[src/rtl/frame_swap_writer.sv]
// Purpose: turns the painter's pixel stream into bank-addressed frame-memory writes and swaps front/back banks on vsync.
// Latency: one cycle from a sampled in-range pixel to bram_we/bram_addr/bram_din; bank swap one cycle after vsync_start.
// Backpressure: none; every pixel is either written or dropped, and the painter is held in restart outside PAINT.
module frame_swap_writer #(
    parameter int COOR_WIDTH = 12,
    parameter int HSIZE      = 720,
    parameter int VSIZE      = 540,
    parameter int ADDR_WIDTH = 19
) (
    input  logic                  clk,
    input  logic                  rst_n,
    input  logic [11:0]           pixel_data,
    input  logic [COOR_WIDTH-1:0] write_x,
    input  logic [COOR_WIDTH-1:0] write_y,
    input  logic                  painter_finished,
    input  logic                  vsync_start,
    output logic                  painter_rst,
    output logic                  bram_we,
    output logic                  bram_bank,
    output logic [ADDR_WIDTH-1:0] bram_addr,
    output logic [11:0]           bram_din,
    output logic                  display_bank,
    output logic [7:0]            frame_count
);

    // Product wide enough for any y*HSIZE+x before truncation to the bank address.
    localparam int PROD_W = 2 * COOR_WIDTH + 2;

    typedef enum logic [1:0] {
        RESTART    = 2'd0,
        PAINT      = 2'd1,
        WAIT_VSYNC = 2'd2,
        SWAP       = 2'd3
    } state_t;

    state_t                  state;
    state_t                  state_nxt;
    logic                    we_nxt;
    logic                    in_range;
    logic [ADDR_WIDTH-1:0]   addr_lin;
    logic                    back_bank;

    // Range check on the full coordinate width, and the linear address of the current pixel.
    always_comb begin
        in_range = (32'(write_x) < 32'(HSIZE)) && (32'(write_y) < 32'(VSIZE));
        addr_lin = ADDR_WIDTH'(PROD_W'(write_y) * PROD_W'(HSIZE) + PROD_W'(write_x));
    end

    // Next-state and write-enable decode; the pixel in a painter_finished cycle is discarded.
    always_comb begin
        state_nxt = state;
        we_nxt    = 1'b0;
        case (state)
            RESTART: begin
                state_nxt = PAINT;
            end
            PAINT: begin
                if (painter_finished) begin
                    state_nxt = WAIT_VSYNC;
                end else begin
                    we_nxt = in_range;
                end
            end
            WAIT_VSYNC: begin
                if (vsync_start) begin
                    state_nxt = SWAP;
                end
            end
            SWAP: begin
                state_nxt = RESTART;
            end
            default: begin
                state_nxt = RESTART;
            end
        endcase
    end

    // State register.
    always_ff @(posedge clk or negedge rst_n) begin
        if (!rst_n) begin
            state <= RESTART;
        end else begin
            state <= state_nxt;
        end
    end

    // Write port registers (address/data hold while idle) plus bank and frame bookkeeping.
    always_ff @(posedge clk or negedge rst_n) begin
        if (!rst_n) begin
            bram_we     <= 1'b0;
            bram_addr   <= '0;
            bram_din    <= '0;
            back_bank   <= 1'b0;
            frame_count <= 8'd0;
        end else begin
            bram_we <= we_nxt;
            if (we_nxt) begin
                bram_addr <= addr_lin;
                bram_din  <= pixel_data;
            end
            if (state == SWAP) begin
                back_bank   <= ~back_bank;
                frame_count <= frame_count + 8'd1;
            end
        end
    end

    // Front bank is always the complement of the back bank, so they can never collide.
    assign bram_bank    = back_bank;
    assign display_bank = ~back_bank;
    assign painter_rst  = (state != PAINT);

endmodule

[config.mk]
export PLATFORM = asap7
export DESIGN_NAME = frame_swap_writer
export DESIGN_NICKNAME = d
export VERILOG_FILES = /design/src/rtl/frame_swap_writer.sv
export SDC_FILE = /design/constraint.sdc
export NUM_CORES = 1
export LEC_CHECK = 0
export BUFFER_PORTS_ARGS = -buffer_cell BUFx2_ASAP7_75t_R
export CORE_UTILIZATION = 40
export CORNER = BC
export CTS_CLUSTER_SIZE = 30
export DETAILED_ROUTE_END_ITERATION = 12
export SLEW_MARGIN = 15
export SYNTH_ARGS = -nofsm -noshare
export SYNTH_HDL_FRONTEND = slang
export SYNTH_SLANG_ARGS = --single-unit
[constraint.sdc]
# times in ps, capacitances in fF
create_clock -name clk -period 850 [get_ports clk]
set_input_delay 127.5 -clock clk [delete_from_list [all_inputs] [get_ports clk]]
set_output_delay 127.5 -clock clk [all_outputs]
set_load 0.5 [all_outputs]
Yosys cells after proc, flatten, opt, wreduce, memory -nomap -nowiden
Index checks and enable logic that the tools add are counted.

cells by class
  order comparisons = 2
  mux-type cells = 5
  multipliers = 1
  $add $sub $neg = 2
  reduce and logical (&&, ||, !) cells = 3
  eq/ne operators = 6
  bitwise operators = 1

operator list
  kind                   count
  $lt 12x10->1 const B   2
  $add 19x12->19         1
  $mul 12x6->15 const B  1
  $add 8x1->8 const B    1
  $pmux 2 s4             1
  $eq 2x2->1 const B     2
  $mux 2                 2
  $ne 2x2->1 const B     2
  $eq 2x1->1 const B     1
  $logic_not 2->1        1
  $mux 1                 2
  $ne 2x1->1 const B     1
  $reduce_and 2->1       1
  $logic_and 1x1->1      1
  $not 1->1              1

storage, ports and cells
  output and inout bits = 43
  logic and storage cells = 26
  bits of input ports = 40
  bits in registers = 43

Logic depth before layout (Yosys ltp)
Gate-level depths: netlist (run 1).

  depth in word-level cells = 4
  depth in mapped cells = 20
  depth with buffers taken out = 19

Least setup slack after synthesis (run 1)
No wires, ideal clock.

  path kind = in2reg
  start point = in write_y[2]
  end point = reg bram_addr[18]
  setup time = 5.9 ps
  setup slack = 299.8 ps
  data arrival time = 544.2 ps
  path buffers = 1
  stages = 17
  data required time = 844.1 ps
  path through = BUFx4f > XOR2x2 > FAx1 > OR3x1 > AO21x1 > OA21x2 > AND3x1 > INVx1 > FAx1 > INVx1 > AND4x2 > AOI211x1 > AO22x1 > NAND2x1 > XNOR2x2 > OR5x1 > OA211x2

between the ends
  longest elaborated chain between the ends = 4
  elaborated cells between the ends (all ways) = 6
  classes of those cells = add/sub: 1; mul: 1; order compare: 1; mux: 2; reduce/logical: 1

RTL lines
  item                                                                    line  RTL
  start: declaration                                                      14    input logic [COOR_WIDTH-1:0] write_y,
  parallel branches: the longest is 4 deep, another holds $add 19x12->19  -
  end signal: assignment                                                  98    bram_addr <= addr_lin;
  end: declaration                                                        20    output logic [ADDR_WIDTH-1:0] bram_addr,

Parallel ways; which one is timed is not known.
A chain may end at the register's enable or synchronous reset.

Final worst setup path (run 1)
  start point = in write_y[2]
  end point = reg bram_addr[16]

Same word-level chain as after synthesis.

==> results of run 1 <==
[sequential cells by signal, summed over array words and instances, names as in the netlist]
register     cells
bram_addr       19
bram_bank        1
frame_count      8
state            2
bram_we          1
bram_din        12
[stage by stage]
step	hold WS, ps	worst slack [ps]	power, mW	cells
2_1_floorplan	46.7	300	0.392	456
6_report	47.9	266	0.487	617
3_3_place_gp	47.6	235	0.439	609
5_1_grt	49.1	249	0.508	617
3_5_place_dp	47.7	223	0.441	609
4_1_cts	47.9	267	0.491	617
[area by class of cell]
cell class	count	area (µm²)	share of cell area (%)
Clock buffer	6	0.744	1.14
Clock inverter	2	0.175	0.269
Inverter	77	3.41	5.25
Multi-Input combinational cell	278	34.0	52.3
Sequential cell	43	16.3	25.1
Tap cell	86	2.51	3.86
Tie cell	43	1.88	2.90
Timing Repair Buffer	82	5.98	9.20
[routing by layer]
layer	up-vias	track usage (%)	share of wire (%)
M7	-	0	0
M1	1459	-	-
M3	150	12.1	46
M5	0	1.82	3.3
M6	0	0	0
M4	36	1.22	6.6
M2	2025	16.0	44
[logic make-up (layout without fill, tap and decap cells)]
group / Yosys count / count (layout) / share of synthesized area [%]
other: 1 / 43 / 0.0791
buffers and inverters: 92 / 167 / 9.09
AND/OR/NAND/NOR: 106 / 106 / 17.5
flip-flops: 43 / 43 / 29.5
AO/OA/AOI/OAI: 84 / 84 / 17.2
XOR/XNOR: 58 / 58 / 17.0
adder cells (fa/ha/maj): 30 / 30 / 9.62
[synthesized netlist by cell type]
cell	n
INVx1	74
DFFASRHQNx1	43
AND2x2	34
XNOR2x2	34
AO21x1	32
OA21x2	20
FAx1	19
XOR2x2	18
NAND2x1	17
OR3x1	16
MAJx2	11
NOR2x1	9
OR2x2	8
AND3x1	7
BUFx2	7
OA211x2	7
OAI21x1	6
OR4x1	5
XNOR2x1	5
AOI21x1	4
BUFx6f	4
AND4x2	3
AO221x2	3
AO22x1	3
BUFx4f	3
INVx2	3
AO211x2	2
AO31x2	2
NAND2x2	2
OA31x2	2
AND2x4	1
AND4x1	1
AO221x1	1
AOI211x1	1
AOI22x1	1
BUFx8	1
OR2x4	1
OR4x2	1
OR5x1	1
TIEHIx1	1
XOR2x1	1
[power groups by stage]
stage                     combinational, mW  clock (mW)  sequential [mW]
after CTS                             0.331      0.0511            0.109
final                                 0.329      0.0500            0.109
after global placement                0.328           0            0.111
after global routing                  0.345      0.0528            0.110
after detailed placement              0.330           0            0.111
after floorplan                       0.282           0            0.109
[critical path, stage by stage]
cell     delay, ps
BUFx2           20
INVx1           17
FAx1            81
INVx1           32
OR3x1           22
AO21x1          21
FAx1            95
OA211x2         46
AO21x1          17
OR3x1           26
MAJx2           24
OA211x2         27
NAND2x1         16
OA21x2          18
OA31x2          19
[worst max-delay path by stage]
stage	from	end	slack, ps	cells past startpoint
after floorplan	write_y[2]	bram_addr[18]	300	17
after detailed placement	write_y[2]	bram_addr[16]	223	15
after CTS	write_y[2]	bram_addr[16]	267	15
final	write_y[2]	bram_addr[16]	266	15
after global routing	write_y[2]	bram_addr[16]	249	15
after global placement	write_y[2]	bram_addr[16]	235	15
==> impl_metrics.py, run 1 <==
metrics = {
    "clocking": {
        "clock_latency_ps": 43,
        "cts.sink_count": 43,
        "clock_path_buffers": 2,
        "htree_levels": 2,
        "cts_buffers": 5,
        "hold_buffers": 0,
        "root_buffer": "BUFx4",
        "path_clk_slew_ps": 21,
        "cts_tree": "built",
        "cts_setup_buffers": 0,
        "cts_resized": 0,
    },
    "placed_design": {
        "dpl_cell_area_um2": 64.0,
        "placement.io_buffers": 82,
        "dpl.hpwl_um": 826,
        "gp_congestion": 0.531,
    },
    "power_and_ir_drop": {
        "intPower_uw": 303,
        "peakVddDrop_v": 0.00170,
        "power_leakage_nw": 39.2,
        "combPwrFrac_pct": 67.5,
        "p_sw_uw": 184,
        "switching_share_pct": 37.8,
        "seq_power_share_pct": 22.3,
        "power.density_nw_per_um2": 7500,
        "pwr-share-clk_pct": 10.3,
    },
    "timing": {
        "setup_tns_ps": 0,
        "fmax_mhz": 1710,
        "final.min_clock_period_ps": 584,
        "finClkSkew_ps": 3.20,
        "tightest_slew_ps": 214,
        "hold_violations": 0,
        "rsz0062_at_grt": "false",
        "slew_viol_final": 0,
        "slew-limit-headroom_pct": 33.1,
        "fin_crit_sh_pct": 68.7,
        "finalSetupViolations": 0,
    },
    "detailed_routing": {
        "route.m3.wl_um": 454,
        "wl_m2_um": 427,
        "wl_um": 979,
        "drt_iter0_markers": 96,
        "wire_per_inst_um": 1.59,
        "ant_nets": 0,
        "post-route-drc-count": 0,
        "m4WireLength_um": 65,
        "dr.pass1.iters": 3,
        "vias": 3670,
        "vias_per_cell": 5.95,
    },
    "floorplan": {
        "initial_core_util_pct": 40.7,
        "die_x_um": 13.8,
        "row_count": 43,
        "die_h_um": 13.8,
        "die-area_um2": 189,
        "io-pin-count": 83,
        "core_um2": 136,
    },
    "cells_and_area": {
        "mostFrequentLayoutCell": "BUFx2",
        "n_fill_cell": 768,
        "antenna_cells_inserted": 0,
        "final_layout_size_suffix_gt1_share_pct": 45.6,
        "fin_area_um2": 65.0,
        "final_cell_mix": "82 x BUFx2, 74 x INVx1, 43 x DFFASRHQNx1, 43 x TIEHIx1",
        "final_nets": 589,
        "area_growth_pct": 17.4,
        "utilization_pct": 47.7,
    },
    "synth": {
        "ys_ff_latch": 43,
        "synth_seq_area_share_pct": 29.5,
        "synth_cells": 414,
        "synth_area_um2": 55.3,
        "yosys_warnings": 1,
        "yosysUniqueCellTypes": 41,
        "synth.area.top_cells": "DFFASRHQNx1 29%, XNOR2x2 9.9%, FAx1 7.0%, INVx1 5.8%, AND2x2 5.4%",
        "avgSynthCellArea_um2": 0.134,
        "synth.top_cell.area_share_pct": 29.5,
        "synth_area_leader_cell": "DFFASRHQNx1",
    },
    "run": {
        "drv_cap": 0,
    },
    "worst_hold_path": {
        "worstHoldPathType": "flip-flop to flip-flop",
        "worstHoldStart": "bram_din[9]",
        "hold_path_depth": 2,
        "hold_path_end": "bram_din[9]",
    },
    "worst_setup_path": {
        "crit_type": "input port to flip-flop",
        "arrival_ps": 612,
        "worstSetupEndpointType": "flip-flop",
        "path_max_fanout": 7,
        "start_kind": "input port",
        "r2r_cells": 8,
        "required_ps": 878,
        "regToRegSetupSlack_ps": 466,
        "rr_startpoint": "state[0]",
        "r2r-end": "bram_addr[18]",
    },
    "global_routing": {
        "grt_pass1_vias": 3440,
        "overflow": 0,
        "grt_pass1_wl_um": 1620,
        "grt_util_all_layers_pct": 6.35,
        "grt_max_degree": 44,
    },
    "status": {
        "status": "completed",
    },
}
Note: power is estimated with default switching activity, not from simulation.
==> run 2, diff against run 1 <==
- clock period: 850 -> 570 ps (I/O delays scaled with it)
==> run 2 against run 1 <==
Compared with the run above: sequential share of layout area fell by 0.079 points; via count stayed put; non-clock buffer count rose by 2; worst setup slack got worse by 240 ps; clock power is 50% higher; sequential power increased by 49%; critical path depth stayed put; final cell count is 0.32% higher; cell area up 0.31%; flip-flop and latch count unchanged; highest routed layer unchanged.
==> impl_metrics.py, run 2 (same netlist as run 1, synthesis figures left out) <==
metrics = {
    "detailed_routing": {
        "wire_per_inst_um": 1.60,
        "vias_per_cell": 5.93,
        "drt_iter0_markers": 109,
        "dr.pass1.iters": 5,
        "wl_um": 991,
        "post-route-drc-count": 0,
        "ant_nets": 0,
        "vias": 3670,
    },
    "placed_design": {
        "gp_congestion": 0.527,
        "placement.io_buffers": 82,
        "dpl.hpwl_um": 832,
    },
    "worst_setup_path": {
        "regToRegSetupSlack_ps": 309,
        "arrival_ps": 570,
        "cpPeakStageDelay_ps": 96,
        "crit_path_start": "write_y[2]",
        "rr_startpoint": "state[0]",
        "required_ps": 599,
        "start_kind": "input port",
        "path_cells": "BUFx2, INVx1, FAx1, INVx1, OR3x1, AO21x1, FAx1, OA211x2, AO21x1, OR3x1, MAJx2, OA211x2, NAND2x1, OR5x1, OA211x2",
        "r2r_cells": 8,
        "crit_top_cell": "OA211x2",
        "worstSetupEndpointType": "flip-flop",
        "crit_type": "input port to flip-flop",
        "critical_path_buf_inv_count": 3,
        "cp_top_family": "adder cells",
        "path_max_fanout": 7,
        "r2r-end": "bram_addr[18]",
        "crit_path_top_delay_cell": "FAx1",
    },
    "cells_and_area": {
        "multiInputGateArea_um2": 34.0,
        "area_growth_pct": 17.8,
        "largest_reg_flops": 19,
        "final_cell_mix": "82 x BUFx2, 74 x INVx1, 43 x DFFASRHQNx1, 43 x TIEHIx1",
        "utilization_pct": 47.9,
        "mostFrequentLayoutCell": "BUFx2",
        "final_layout_size_suffix_gt1_share_pct": 45.8,
        "antenna_cells_inserted": 0,
        "regArea_um2": 16.3,
        "n_fill_cell": 702,
        "top_register": "bram_addr",
        "final_nets": 591,
        "reg_top3": "bram_addr (19), bram_din (12), frame_count (8)",
    },
    "status": {
        "status": "completed",
    },
    "clocking": {
        "root_buffer": "BUFx4",
        "clock_path_buffers": 2,
        "cts.sink_count": 43,
        "clock_latency_ps": 42,
        "cts_setup_buffers": 0,
        "cts_resized": 0,
        "htree_levels": 2,
        "hold_buffers": 0,
        "path_clk_slew_ps": 18,
        "cts_tree": "built",
        "cts_buffers": 5,
    },
    "timing": {
        "final.min_clock_period_ps": 542,
        "slew_viol_final": 0,
        "whs_ps": 48.1,
        "fmax_mhz": 1850,
        "setup_tns_ps": 0,
        "slew-limit-headroom_pct": 54.5,
        "rsz0062_at_grt": "false",
        "hold_violations": 0,
        "finClkSkew_ps": 2.86,
        "tightest_slew_ps": 146,
        "finalSetupViolations": 0,
        "fin_crit_sh_pct": 95.0,
    },
    "power_and_ir_drop": {
        "power_leakage_nw": 39.5,
        "peakVddDrop_v": 0.00277,
        "power.density_nw_per_um2": 11200,
    },
    "global_routing": {
        "grt_pass1_vias": 3446,
        "grt_util_all_layers_pct": 6.42,
        "grt_max_degree": 44,
        "grt_pass1_wl_um": 1650,
        "overflow": 0,
    },
    "floorplan": {
        "initial_core_util_pct": 40.7,
        "core_um2": 136,
        "row_count": 43,
        "io-pin-count": 83,
        "die-area_um2": 189,
        "die_h_um": 13.8,
        "die_x_um": 13.8,
    },
    "worst_hold_path": {
        "worstHoldStart": "bram_addr[15]",
        "hold_path_end": "bram_addr[15]",
        "worstHoldPathType": "flip-flop to flip-flop",
        "hold_path_depth": 2,
    },
    "run": {
        "drv_cap": 0,
    },
}
-- run 2: changes by cell type in the layout (fill, tap and decap cells not counted), sizes merged --
| cell | change |
|---|---|
| BUF | +3 |
| INV | -1 |
-- run 2: power by group --
| group | internal, mW | total, mW | switching [mW] |
|---|---|---|---|
| combinational | 0.276 | 0.490 | 0.214 |
| sequential | 0.141 | 0.162 | 0.0217 |
| clock | 0.0379 | 0.0748 | 0.0369 |
-- run 2: through the flow --
step | worst slack [ps] | power (mW) | std cells | instance area, µm²
2_1_floorplan | 61.8 | 0.584 | 456 | 57.2
3_3_place_gp | -1.54 | 0.655 | 611 | 64.2
3_5_place_dp | -13.3 | 0.659 | 611 | 64.2
4_1_cts | 30.9 | 0.733 | 619 | 65.2
5_1_grt | 6.66 | 0.759 | 619 | 65.2
6_report | 28.2 | 0.727 | 619 | 65.2
-- run 2: how the worst max path moves through the flow --
stage,to,slack [ps],cells past startpoint
after detailed placement,bram_addr[16],-13,15
after floorplan,bram_addr[18],62,17
after global placement,bram_addr[16],-2,15
after global routing,bram_addr[16],7,15
final,bram_addr[18],28,15
after CTS,bram_addr[16],31,15
-- run 2: area by class of cell --
type / count / share of cell area [%]
clock inverter: 1 / 0.134
clock buffer: 7 / 1.32
tap: 86 / 3.85
multi-input combinational: 278 / 52.1
tie: 43 / 2.89
timing repair buffer: 84 / 9.44
inverter: 77 / 5.24
sequential: 43 / 25.0
-- run 2: metal layers --
layer	vias to the layer above	GRT usage, %	wire length, µm
M7	-	0	0
M6	0	0	0
M5	0	1.82	31
M4	34	1.43	78
M3	182	12.2	461
M2	1991	16.0	419
M1	1463	-	-
-- run 2: tightest hold or removal path, cell delays in order (launching register included) --
cell and delay (ps):
DFFASRHQNx1 43, NAND2x1 7, OA21x2 12
